==> src/rtl/individual_fitness_scorer.sv <==
// Scores an evolved individual's four output words against golden values:
// a three-stage pipeline sums the Hamming error into a saturating accumulator and counts exact-match samples.
module individual_fitness_scorer #(
  parameter int unsigned W     = 16,
  parameter int unsigned ACC_W = 24,
  parameter int unsigned CNT_W = 16
) (
  input  logic             clk,
  input  logic             rst_n,
  input  logic             start,
  input  logic [CNT_W-1:0] num_samples,
  output logic             busy,
  input  logic             in_valid,
  output logic             in_ready,
  input  logic [W-1:0]     y3,
  input  logic [W-1:0]     y2,
  input  logic [W-1:0]     y1,
  input  logic [W-1:0]     y0,
  input  logic [W-1:0]     e3,
  input  logic [W-1:0]     e2,
  input  logic [W-1:0]     e1,
  input  logic [W-1:0]     e0,
  output logic             done,
  output logic [ACC_W-1:0] score,
  output logic [CNT_W-1:0] exact_hits,
  output logic             sat
);

  localparam int unsigned ERR_W = $clog2(4 * W + 1);

  typedef enum logic [1:0] {IDLE, RUN, DRAIN, DONE} state_e;

  state_e             state_q, state_d;
  logic [CNT_W-1:0]   n_q, n_d;
  logic [CNT_W-1:0]   cnt_q, cnt_d;
  logic               s1_v_q, s1_v_d;
  logic [4*W-1:0]     x_q, x_d;
  logic               s2_v_q, s2_v_d;
  logic [ERR_W-1:0]   err_q, err_d;
  logic               zero_q, zero_d;
  logic [ACC_W-1:0]   score_q, score_d;
  logic [CNT_W-1:0]   hits_q, hits_d;
  logic               sat_q, sat_d;
  logic               accept;
  logic [ACC_W:0]     sum;
  logic [CNT_W-1:0]   cnt_inc;

  assign in_ready   = (state_q == RUN) && (cnt_q < n_q);
  assign accept     = in_valid && in_ready;
  assign busy       = (state_q != IDLE);
  assign done       = (state_q == DONE);
  assign score      = score_q;
  assign exact_hits = hits_q;
  assign sat        = sat_q;
  assign cnt_inc    = cnt_q + CNT_W'(1);

  always_comb begin
    state_d = state_q;
    n_d     = n_q;
    cnt_d   = cnt_q;
    score_d = score_q;
    hits_d  = hits_q;
    sat_d   = sat_q;
    sum     = '0;

    // S1: per-word difference bits
    s1_v_d = accept;
    x_d    = accept ? {y3 ^ e3, y2 ^ e2, y1 ^ e1, y0 ^ e0} : x_q;

    // S2: total error and exact-match flag
    s2_v_d = s1_v_q;
    err_d  = '0;
    for (int unsigned i = 0; i < 4 * W; i++) begin
      err_d = err_d + ERR_W'(x_q[i]);
    end
    zero_d = (x_q == '0);

    // S3: accumulate with clamp at all-ones
    if (s2_v_q) begin
      sum = {1'b0, score_q} + (ACC_W + 1)'(err_q);
      if (sum[ACC_W]) begin
        score_d = '1;
        sat_d   = 1'b1;
      end else begin
        score_d = sum[ACC_W-1:0];
      end
      if (zero_q) hits_d = hits_q + CNT_W'(1);
    end

    unique case (state_q)
      IDLE: begin
        if (start) begin
          n_d     = num_samples;
          cnt_d   = '0;
          score_d = '0;
          hits_d  = '0;
          sat_d   = 1'b0;
          state_d = (num_samples != '0) ? RUN : DONE;
        end
      end
      RUN: begin
        if (accept) begin
          cnt_d = cnt_inc;
          if (cnt_inc == n_q) state_d = DRAIN;
        end
      end
      DRAIN: begin
        // S3 has already committed once both earlier stages are empty
        if (!s1_v_q && !s2_v_q) state_d = DONE;
      end
      DONE:    state_d = IDLE;
      default: state_d = IDLE;
    endcase
  end

  always_ff @(posedge clk or negedge rst_n) begin
    if (!rst_n) begin
      state_q <= IDLE;
      n_q     <= '0;
      cnt_q   <= '0;
      s1_v_q  <= 1'b0;
      x_q     <= '0;
      s2_v_q  <= 1'b0;
      err_q   <= '0;
      zero_q  <= 1'b0;
      score_q <= '0;
      hits_q  <= '0;
      sat_q   <= 1'b0;
    end else begin
      state_q <= state_d;
      n_q     <= n_d;
      cnt_q   <= cnt_d;
      s1_v_q  <= s1_v_d;
      x_q     <= x_d;
      s2_v_q  <= s2_v_d;
      err_q   <= err_d;
      zero_q  <= zero_d;
      score_q <= score_d;
      hits_q  <= hits_d;
      sat_q   <= sat_d;
    end
  end

endmodule

==> config.mk <==
export PLATFORM = asap7
export DESIGN_NAME = individual_fitness_scorer
export DESIGN_NICKNAME = d
export VERILOG_FILES = /design/src/rtl/individual_fitness_scorer.sv
export SDC_FILE = /design/constraint.sdc
export NUM_CORES = 1
export LEC_CHECK = 0
export BUFFER_PORTS_ARGS = -buffer_cell BUFx3_ASAP7_75t_R
export CAP_MARGIN = 25
export CORE_ASPECT_RATIO = 1.2
export CORE_UTILIZATION = 38
export CORNER = WC
export CTS_BUF_LIST = BUFx4_ASAP7_75t_R
export CTS_CLUSTER_SIZE = 40
export DETAILED_ROUTE_END_ITERATION = 16
export SKIP_LAST_GASP = 1
export SYNTH_ARGS = -nofsm -noshare
export SYNTH_HDL_FRONTEND = slang
export SYNTH_SLANG_ARGS = --single-unit
==> constraint.sdc <==
# times in ps, capacitances in fF
create_clock -name clk -period 1615 [get_ports clk]
set_clock_uncertainty 20 [all_clocks]
set_input_delay 323 -clock clk [delete_from_list [all_inputs] [get_ports clk]]
set_output_delay 323 -clock clk [all_outputs]
set_load 0.5 [all_outputs]
======== Word-level counts from Yosys, hierarchy flattened ========
Index checks and enable logic that the tools add are counted.
word-level totals
  bits in registers ....................... 149
  word-level logic and storage cells ...... 124
cells by class
  reductions and logical operators ........ 13
  order comparisons ....................... 1
  bitwise logic cells ..................... 4
  eq/ne operators ......................... 8
  mux-type cells .......................... 21
  add/sub/neg operators ................... 66
operator list
  kind                   count
  $add 7x1->7            57
  $mux 16                6
  $mux 24                4
  $logic_not 64->1       1
  $xor 16x16->16         4
  $add 16x1->16 const B  2
  $pmux 16 s2            1
  $add 24x7->25          1
  $eq 16x16->1           1
  $lt 16x16->1           1
  $reduce_bool 16->1     1
  $mux 2                 5
  $pmux 2 s4             1
  $add 6x1->7            1
  $add 5x1->6            1
  $ne 2x2->1 const B     3
  $add 4x1->5            1
  $add 3x1->4            1
  $eq 2x2->1 const B     2
  $mux 1                 4
  $reduce_and 4->1       1
  $reduce_bool 2->1      2
  $add 2x1->3            1
  $logic_and 1x1->1      3
  other kinds (7)        8

======== Depth between registers and ports, before layout ========
Gate-level depths: netlist (run 1).
  depth after elaboration ................. 63
  depth in mapped cells ................... 22

======== Worst setup path after synthesis (run 1) ========
No wires, ideal clock.
  kind .................................... register to register
  from .................................... register x_q[7]
  to ...................................... register err_q[4]
  setup slack ............................. 279.0 ps
  stages on the path, launching flop included .. 23
  period minus slack after synthesis ...... 1336.0 ps
  path buffers ............................ 0
  library setup time ...................... 34.2 ps
  arrival ................................. 1281.8 ps
  cells stage by stage .................... DFFASRHQNx1 > FAx1 > INVx1 > FAx1 > INVx1 > FAx1 > INVx1 > FAx1 > INVx1 > FAx1 > INVx1 > FAx1 > INVx1 > FAx1 > FAx1 > OR2x2 > INVx1 > FAx1 > MAJx2 > OR3x1 > INVx1 > AO221x1 > XOR2x2
on the way
  cells in the longest elaborated chain, start to end .. 57
ends and longest elaborated chain
  item                       line  source
  start, declared            37    logic [4*W-1:0] x_q, x_d;
  start signal, assigned     122   x_q <= '0;
  start signal, assigned     134   x_q <= x_d;
  $add 7x1->7 (57 in a row)  74    err_d = err_d + ERR_W'(x_q[i]);
  net err_d[4]               39    logic [ERR_W-1:0] err_q, err_d;
  end signal, assigned       136   err_q <= err_d;
  end, declared              39
The timed path passes the listed nets, and every way through them passes these cells.
A chain may end at the register's enable or synchronous reset.

======== Worst setup path in the final report (run 1) ========
  from .................................... register x_q[31]
  to ...................................... register err_q[4]
on the way
  cells in the longest elaborated chain, start to end .. 33
ends and longest elaborated chain
  item                       line
  $add 7x1->7 (33 in a row)  74
  net err_d[4]               39
The timed path passes the listed nets, and every way through them passes these cells.

==> reports/metrics.csv, run 1 <==
stage,metric,value,unit
run_status,status,completed,
finish,number of nets in the finished design,1509,
sta,worst slew margin relative to its limit,17.18,%
sta,unrepaired setup endpoints after global routing,false,
synth,Synth Warn #,1,
routing,vias,9783,
clocking,CTS Buf Count,17,
setup_path,buffer and inverter count on the worst path,6,
synth,area share of xor/xnor cells in the synthesized design,13.24,%
routing,routed wire length,3132,um
setup_path,"most used cell, CP",FAx1,
routing,average via count per standard cell,6.637,
sta,Hold WS,49.17,ps
clocking,buffer levels on the longest clock path,2,
worst_hold_path,worst min-delay path category,reg2reg,
routing,initial detailed-routing violation count,298,
sta,endpoints failing setup,0,
synth,post-synthesis compound-gate area fraction,14.60,%
grt,global-route wire length before repair,4885,um
finish,Layout Area Growth over Synthesis,19.61,%
grt,Overflow after GRT,0,
setup_path,CP max stage delay,134,ps
sta,final-report hold violation count,0,
synth,async set-reset flop share out of synthesis,100.0,%
routing,antenna-violating nets left,0,
synth,sequential cell area fraction in the yosys report,39.49,%
routing,routed wirelength normalized by instance count,2.125,um
floorplanning,CORE AREA,371.9,um2
sta,highest clock rate,0.7087,GHz
synth,adder and majority gate portion of the synthesized area,8.908,%
synth,area of the mapped netlist,143.0,um2
clocking,clock-pin slew of the registers on the worst-case setup and hold paths,42,ps
placement,HPWL after DPL,2451,um
routing,count of unresolved DRC violations after routing,0,
synth,number of distinct library cell variants in the gate-level netlist after synthesis,36,
setup_path,endpoint kind of the worst setup timing path,flop,
clocking,insertion delay to the later sink of the worst-skew pair,115,ps
synth,simple-gate share of the synthesized area,16.36,%
grt,via count of the first global-routing pass,9467,
sta,Final Critical Period,1411,ps
clocking,TritonCTS clock tree,done,
floorplanning,effective utilization at floorplan,38.47,%
synth,dominant combinational cell family by area after synthesis,simple AND/OR/NAND/NOR gates,
sta,slew at the pin closest to its max-slew limit,265.0,ps
synth,number of standard cells after synthesis,988,
grt,largest net degree at the start of global routing,79,
setup_path,Crit path required time,1678,ps
sta,setup TNS,0,ps
setup_path,"Max stage delay cell, worst path",FAx1,
placement,I/O Buffers,191,
finish,final standard cell utilization of the core,46.01,%
floorplanning,Die ar.,458.3,um2
floorplanning,num ports,192,
setup_path,Crit Path Class,reg2reg,
floorplanning,Die X,19.71,um
clocking,sinks on the clock net,149,
synth,#FFs+latches synth,149,
floorplanning,die span in y,23.25,um
routing,first-pass iteration count of the detailed router,4,
clocking,H-tree depth,4,
finish,fraction of layout cells with a size suffix above 1,38.62,%
floorplanning,site row count,78,
setup_path,sequence of cells on the critical path,FAx1 > INVx1 > FAx1 > FAx1 > FAx1 > INVx1 > FAx1 > INVx1 > FAx1 > INVx1 > FAx1 > FAx1 > OR2x2 > INVx1 > FAx1 > MAJx2 > OR3x1 > INVx1 > AO221x1 > XOR2x2,
grt,global router's overall resource usage,8.399,%
sta,max-slew violations,0,
synth,average instance area after synthesis,0.1448,um2
setup_path,data arrival at the endpoint of the critical path,1474,ps
sta,"Period Utilization, post-route",87.38,%
setup_path,crit start category,flop,
clocking,hold buffer count at cts,0,
clocking,CTS resizes,0,
setup_path,"delay-heaviest family, CP",adder cells,
synth,leading register cell type out of synthesis,DFFASRHQNx1,
run,Max Cap Violations,0,
setup_path,largest fanout on the critical path,3,
clocking,CTS Root Cell,BUFx4,
finish,number of diodes added for antenna fixing,0,
placement,global placement routability congestion,0.6343,
clocking,setup fix buffers added after clock tree synthesis,0,
[state kept, by name (all words and copies together), names as in the netlist]
name        cells
err_q           7
s2_v_q          1
n_q            16
s1_v_q          1
zero_q          1
score          24
sat             1
cnt_q          16
x_q            64
exact_hits     16
state_q         2
[synth_stat cells (all sizes together) (14+ instances only)]
cell type  count  area [um2]
NAND2         73       6.386
AND3          26       2.274
NOR2          20       1.750
OR2           17       1.487
XOR2          79       12.67
FA            56       11.43
OR3           50       4.374
XNOR2         39       6.269
INV          157       6.867
OA21          90       9.185
AO21          36       3.164
AND2          27       2.362
OR4           15       1.531
DFFASRHQN    149       56.48
BUF           49       3.689
OAI21         14       1.633
[metal layers]
metal	global-route usage, %	wire length (um)	share of wire, %	up-vias
M7	0	0	0	-
M6	0	0	0	0
M5	2.442	122	3.9	0
M4	2.598	255	8.1	100
M3	17.96	1631	52	533
M2	17.94	1123	36	5576
M1	-	-	-	3574
[cell type report]
type / instances / area (um2)
clock buffers: 17 / 1.735
clock inverters: 15 / 1.531
fillers: 1919 / 200.8
inverters: 157 / 6.882
multi-input cells: 632 / 75.96
flip-flops and latches: 149 / 56.48
well taps: 156 / 4.549
tie cells: 149 / 6.517
repair buffers: 199 / 17.44
[layout by cell type, fill, tap and decap left out, types with 4 or more instances in the layout]
cell type    Yosys  routed
INVx1          157     156
OR2x2           17      17
BUFx3            3     191
AO32x1           6       6
BUFx2           45       6
AOI21x1          6       6
OR3x1           50      50
NAND2x1         73      73
AND4x1          13      13
AO22x1           6       6
MAJx2           10      10
OA21x2          90      90
OAI21x1         14      14
AO21x1          35      35
XNOR2x2         38      38
FAx1            56      56
OR5x1            7       7
INVx2            0       4
INVx5            0       4
AND5x1           8       8
DFFASRHQNx1    149     149
BUFx4            0      17
OA211x2         12      12
AOI22x1          6       6
XOR2x2          79      79
AND2x2          27      27
OR4x1           15      15
TIEHIx1          1     149
OAI22x1          8       8
NOR2x1          20      20
AND3x1          26      26
AO221x1          4       4
[final timing paths]
| check | from | endpoint | slack [ps] | cells past startpoint |
|---|---|---|---|---|
| max reg2reg | x_q[31]$_DFFE_PN0P_ | err_q[4]$_DFF_PN0_ | 204 | 20 |
| min reg2reg | s1_v_q$_DFF_PN0_ | s2_v_q$_DFF_PN0_ | 49 | 1 |
| min in group asynchronous | rst_n | score[12]$_DFF_PN0_ | 179 | 1 |
| max in group asynchronous | rst_n | x_q[39]$_DFFE_PN0P_ | 1195 | 2 |
| max | x_q[31]$_DFFE_PN0P_ | err_q[4]$_DFF_PN0_ | 204 | 20 |
| min | s1_v_q$_DFF_PN0_ | s2_v_q$_DFF_PN0_ | 49 | 1 |
[cell families (layout without fill, tap and decap cells)]
logic type      count (synthesis)  count (layout)
fa+ha+maj                      66              66
compound gates                191             191
other cells                     1             149
flops                         149             149
buf+inv                       206             388
xor+xnor                      118             118
simple gates                  257             257
[stage by stage]
stage	worst slack (ps)	cells	area, um2
detailed placement	214.7	1442	167.8
floorplan	279.0	1136	149.5
global route	130.1	1474	171.1
global placement	230.0	1442	167.8
CTS	204.0	1474	171.1
finish	203.9	1474	171.1
Power of run 1 is not shown: default switching activity piles up to over one toggle a cycle in this logic, so the estimate is an artifact.
==> run 2: changes to the inputs <==
--- a/config.mk
+++ b/config.mk
@@ -5,7 +5,7 @@
 export SDC_FILE = /design/constraint.sdc
 export NUM_CORES = 1
 export LEC_CHECK = 0
-export BUFFER_PORTS_ARGS = -buffer_cell BUFx3_ASAP7_75t_R
+export BUFFER_PORTS_ARGS = -buffer_cell BUFx2_ASAP7_75t_R
 export CAP_MARGIN = 25
 export CORE_ASPECT_RATIO = 1.2
 export CORE_UTILIZATION = 38
@@ -13,6 +13,7 @@
 export CTS_BUF_LIST = BUFx4_ASAP7_75t_R
 export CTS_CLUSTER_SIZE = 40
 export DETAILED_ROUTE_END_ITERATION = 16
+export HOLD_SLACK_MARGIN = 2.0
 export SKIP_LAST_GASP = 1
 export SYNTH_ARGS = -nofsm -noshare
 export SYNTH_HDL_FRONTEND = slang
==> run 2 against run 1 <==
Effect of this change:
- sequential cell count is the same
- sequential share of layout area increased by 0.62 points
- first-iteration DRC count fell by 3.4%
- non-clock buffer count shrank 1
- register-to-register slack worse by 9.5 ps
- final cell count decreased by 0.14%
- fmax is 0.67% lower
- wire length down 0.77%
==> reports/metrics.csv, run 2 (synthesized netlist as in run 1, its figures left out) <==
stage,metric,value,unit
run_status,status,completed,
placement,I/O Buffers,191,
grt,Overflow after GRT,0,
clocking,TritonCTS clock tree,done,
sta,endpoints failing setup,0,
routing,vias,9733,
finish,number of nets in the finished design,1508,
setup_path,worst reg2reg setup slack,194,ps
floorplanning,effective utilization at floorplan,38.47,%
setup_path,first element of the critical path,x_q[7]$_DFFE_PN0P_,
finish,Layout Area Growth over Synthesis,17.39,%
clocking,hold buffer count at cts,0,
clocking,buffer levels on the longest clock path,2,
setup_path,Crit path required time,1678,ps
floorplanning,Die X,19.71,um
setup_path,length in cells of the worst reg-to-reg path,22,
clocking,CTS resizes,0,
routing,routed wirelength normalized by instance count,2.111,um
finish,number of fill cells in the layout,1989,
routing,antenna-violating nets left,0,
grt,largest net degree at the start of global routing,89,
routing,first-pass iteration count of the detailed router,4,
routing,initial detailed-routing violation count,288,
sta,max-slew violations,0,
clocking,sinks on the clock net,149,
placement,global placement routability congestion,0.6272,
finish,most frequent standard cell in the layout excluding fill and tap cells,BUFx2,
sta,Final Critical Period,1421,ps
sta,unrepaired setup endpoints after global routing,false,
sta,"Period Utilization, post-route",87.97,%
sta,Hold WS,49.40,ps
setup_path,endpoint kind of the worst setup timing path,flop,
sta,worst slew margin relative to its limit,12.32,%
clocking,clock-pin slew of the registers on the worst-case setup and hold paths,38,ps
clocking,insertion delay to the later sink of the worst-skew pair,114,ps
routing,sum of M4 wire segment lengths after detailed routing,238,um
setup_path,destination of the critical timing path,err_q[4]$_DFF_PN0_,
floorplanning,die span in y,23.25,um
finish,max reg flops,64,
routing,amount of wire on M3 after detailed routing,1641,um
setup_path,Crit Path Class,reg2reg,
clocking,CTS Buf Count,17,
clocking,setup fix buffers added after clock tree synthesis,0,
finish,number of diodes added for antenna fixing,0,
floorplanning,num ports,192,
run,Max Cap Violations,0,
worst_hold_path,worst min-delay path category,reg2reg,
grt,via count of the first global-routing pass,9604,
routing,post-route M2 wirelength,1129,um
floorplanning,Die ar.,458.3,um2
clocking,H-tree depth,4,
setup_path,largest fanout on the critical path,5,
finish,"commonest cells after routing, fill and taps aside","BUFx2 (195), INVx1 (156), DFFASRHQNx1 (149), TIEHIx1 (149), OA21x2 (90)",
floorplanning,CORE AREA,371.9,um2
sta,setup TNS,0,ps
setup_path,worst flop-to-flop path startpoint,x_q[7]$_DFFE_PN0P_,
sta,slew at the pin closest to its max-slew limit,280.6,ps
grt,global-route wire length before repair,4887,um
sta,final-report hold violation count,0,
placement,HPWL after DPL,2440,um
routing,routed wire length,3108,um
floorplanning,site row count,78,
finish,fraction of layout cells with a size suffix above 1,38.53,%
clocking,CTS Root Cell,BUFx4,
setup_path,data arrival at the endpoint of the critical path,1484,ps
routing,count of unresolved DRC violations after routing,0,
sta,highest clock rate,0.7039,GHz
setup_path,crit start category,flop,
grt,global router's overall resource usage,8.395,%
routing,average via count per standard cell,6.612,
finish,top register by number of flip-flops,x_q,
setup_path,FF-to-FF End,err_q[4]$_DFF_PN0_,
run 2: changes by cell type in the layout (fill, tap and decap cells not counted), sizes merged:
cell and change:
CKINVDC -1, INV -1
run 2: how the worst min path moves through the flow:
| stage | start | endpoint | cells past startpoint |
|---|---|---|---|
| finish | s1_v_q$_DFF_PN0_ | s2_v_q$_DFF_PN0_ | 1 |
| global route | s1_v_q$_DFF_PN0_ | s2_v_q$_DFF_PN0_ | 1 |
| CTS | s1_v_q$_DFF_PN0_ | s2_v_q$_DFF_PN0_ | 1 |
| detailed placement | s1_v_q$_DFF_PN0_ | s2_v_q$_DFF_PN0_ | 1 |
| global placement | s1_v_q$_DFF_PN0_ | s2_v_q$_DFF_PN0_ | 1 |
| floorplan | s1_v_q$_DFF_PN0_ | s2_v_q$_DFF_PN0_ | 1 |
run 2: cell type report:
cell class / count / area (um2) / share of cell area (%)
repair buffers: 198 / 14.65 / 8.726
tie cells: 149 / 6.517 / 3.881
multi-input cells: 632 / 75.96 / 45.24
clock inverters: 13 / 1.035 / 0.6165
well taps: 156 / 4.549 / 2.709
flip-flops and latches: 149 / 56.48 / 33.64
clock buffers: 18 / 1.837 / 1.094
inverters: 157 / 6.882 / 4.098
run 2: stage by stage:
stage | instances | setup slack, ps | utilization [%] | area, um2
2_1_floorplan | 1136 | 279.0 | - | 149.5
3_3_place_gp | 1441 | 228.9 | 44.38 | 165.0
3_5_place_dp | 1441 | 199.4 | 44.38 | 165.0
4_1_cts | 1472 | 189.7 | 45.15 | 167.9
5_1_grt | 1472 | 140.8 | 45.15 | 167.9
6_report | 1472 | 194.4 | 45.15 | 167.9
run 2: metal layers:
metal  global-route usage (%)  up-vias  share of wire [%]
M1                          -     3574                  -
M2                      18.06     5521                 36
M3                      18.15      538                 53
M4                      2.444      100                7.7
M5                      2.174        0                3.2
M6                          0        0                  0
M7                          0        -                  0
run 2: critical path, cell delays in order (launching register included):
cell,delay [ps]
DFFASRHQNx1,122
FAx1,124
INVx1,33
FAx1,101
INVx1,33
FAx1,87
INVx1,30
FAx1,74
INVx1,33
FAx1,87
INVx1,32
FAx1,80
INVx1,30
FAx1,95
FAx1,95
OR2x2,52
INVx1,19
FAx1,50
MAJx2,57
OR3x1,25
INVx1,12
AO221x1,48
XOR2x2,51
Power of run 2 is left out for the same reason.
==> run 3: changes to the inputs <==
==> constraint.sdc (replaced) <==
# times in ps, capacitances in fF
create_clock -name clk -period 1415 [get_ports clk]
set_clock_uncertainty 20 [all_clocks]
set_input_delay 283 -clock clk [delete_from_list [all_inputs] [get_ports clk]]
set_output_delay 283 -clock clk [all_outputs]
set_load 0.5 [all_outputs]
==> run 3 against run 2 <==
Effect of this change:
- die area unchanged
- first-iteration DRC count shrank 23%
- utilization grew 0.074 points
- largest cell class unchanged
- highest routed layer unchanged
==> reports/metrics.csv, run 3 (synthesized netlist as in run 1, its figures left out) <==
stage,metric,value,unit
run_status,status,completed,
sta,final-report hold violation count,0,
sta,endpoints failing setup,0,
floorplanning,Die ar.,458.3,um2
floorplanning,CORE AREA,371.9,um2
finish,fraction of layout cells with a size suffix above 1,39.00,%
finish,FF+latch area,56.48,um2
grt,global-route wire length before repair,4862,um
worst_hold_path,worst min-delay path category,reg2reg,
setup_path,crit start category,flop,
setup_path,CP max stage delay,102,ps
floorplanning,site row count,78,
sta,"Period Utilization, post-route",96.13,%
clocking,buffer levels on the longest clock path,2,
clocking,clock-pin slew of the registers on the worst-case setup and hold paths,38,ps
grt,Overflow after GRT,0,
setup_path,Crit path required time,1475,ps
setup_path,buffer and inverter count on the worst path,8,
grt,global router's overall resource usage,8.354,%
clocking,hold buffer count at cts,0,
setup_path,endpoint kind of the worst setup timing path,flop,
routing,initial detailed-routing violation count,223,
clocking,CTS Root Cell,BUFx4,
finish,post-layout instance count excluding filler cells,1479,
sta,unrepaired setup endpoints after global routing,true,
routing,first-pass iteration count of the detailed router,4,
finish,number of fill cells in the layout,1963,
placement,I/O Buffers,191,
floorplanning,num ports,192,
sta,max-slew violations,0,
finish,area of combinational cells with multiple inputs,75.96,um2
finish,"commonest cells after routing, fill and taps aside","BUFx2 (202), INVx1 (154), DFFASRHQNx1 (149), TIEHIx1 (149), OA21x2 (90)",
sta,slew at the pin closest to its max-slew limit,251.1,ps
clocking,TritonCTS clock tree,done,
placement,Cells after DPL,1443,
placement,HPWL after DPL,2427,um
finish,number of diodes added for antenna fixing,0,
setup_path,"Max stage delay cell, worst path",FAx1,
finish,top register by number of flip-flops,x_q,
sta,Final Critical Period,1360,ps
setup_path,Crit Path Class,reg2reg,
routing,count of unresolved DRC violations after routing,0,
routing,routed wirelength normalized by instance count,2.103,um
finish,number of nets in the finished design,1516,
finish,Layout Area Growth over Synthesis,17.58,%
setup_path,sequence of cells on the critical path,INVx1 > FAx1 > FAx1 > INVx1 > FAx1 > INVx1 > FAx1 > INVx1 > FAx1 > INVx1 > FAx1 > INVx1 > FAx1 > FAx1 > OR2x2 > INVx1 > FAx1 > MAJx2 > OR3x1 > INVx1 > AO221x1 > XOR2x2,
floorplanning,Die X,19.71,um
floorplanning,effective utilization at floorplan,38.47,%
routing,routed wire length,3110,um
finish,most frequent standard cell in the layout excluding fill and tap cells,BUFx2,
setup_path,largest fanout on the critical path,2,
sta,highest clock rate,0.7351,GHz
setup_path,"most used cell, CP",FAx1,
routing,antenna-violating nets left,0,
clocking,H-tree depth,4,
placement,global placement routability congestion,0.6015,
grt,via count of the first global-routing pass,9414,
clocking,CTS Buf Count,17,
sta,Hold WS,49.65,ps
routing,average via count per standard cell,6.623,
run,Max Cap Violations,0,
floorplanning,die span in y,23.25,um
sta,worst slew margin relative to its limit,21.52,%
setup_path,data arrival at the endpoint of the critical path,1420,ps
routing,vias,9796,
grt,largest net degree at the start of global routing,80,
finish,max reg flops,64,
setup_path,"delay-heaviest family, CP",adder cells,
clocking,insertion delay to the later sink of the worst-skew pair,113,ps
clocking,sinks on the clock net,149,
==> run 3: changes by cell type in the layout (fill, tap and decap cells not counted), sizes merged <==
cell	previous run	this run
BUF	216	223
==> run 3: cell type report <==
cell class | count | area share (%)
clock buffers | 17 | 1.032
multi-input cells | 632 | 45.16
clock inverters | 13 | 0.5201
repair buffers | 206 | 9.015
flip-flops and latches | 149 | 33.58
tie cells | 149 | 3.875
inverters | 157 | 4.109
well taps | 156 | 2.705
==> run 3: what timing repair did <==
item,CTS,global route
gates resized for setup,0,2
setup endpoints to repair,1,3
pin swaps,2,12
gates cloned,0,0
setup buffers,1,5
==> run 3: metrics by stage <==
| step | cell area [um2] | utilization, % | setup TNS [ps] | setup slack, ps |
|---|---|---|---|---|
| CTS | 167.8 | 45.12 | 0 | 3.309 |
| floorplan | 149.5 | - | 0 | 79.00 |
| detailed placement | 165.1 | 44.40 | 0 | 9.788 |
| finish | 168.2 | 45.23 | 0 | 54.73 |
| global placement | 165.1 | 44.40 | 0 | 29.17 |
| global route | 168.2 | 45.23 | -5.038 | -5.038 |
==> run 3: routing by layer <==
layer | wire length (um) | up-vias | GRT usage, %
M6 | 0 | 0 | 0
M2 | 1129 | 5624 | 17.95
M5 | 81 | 0 | 1.764
M3 | 1635 | 496 | 18.11
M7 | 0 | - | 0
M4 | 263 | 88 | 2.787
M1 | - | 3588 | -
==> run 3: path summary, 6_finish.rpt <==
kind / start / end / slack [ps] / cells after the start
max: x_q[55]$_DFFE_PN0P_ / err_q[4]$_DFF_PN0_ / 55 / 22
min: s1_v_q$_DFF_PN0_ / s2_v_q$_DFF_PN0_ / 50 / 1
max reg2reg: x_q[55]$_DFFE_PN0P_ / err_q[4]$_DFF_PN0_ / 55 / 22
min reg2reg: s1_v_q$_DFF_PN0_ / s2_v_q$_DFF_PN0_ / 50 / 1
max in group asynchronous: rst_n / x_q[27]$_DFFE_PN0P_ / 991 / 2
min in group asynchronous: rst_n / score[13]$_DFF_PN0_ / 152 / 1
Power of run 3 is left out for the same reason.
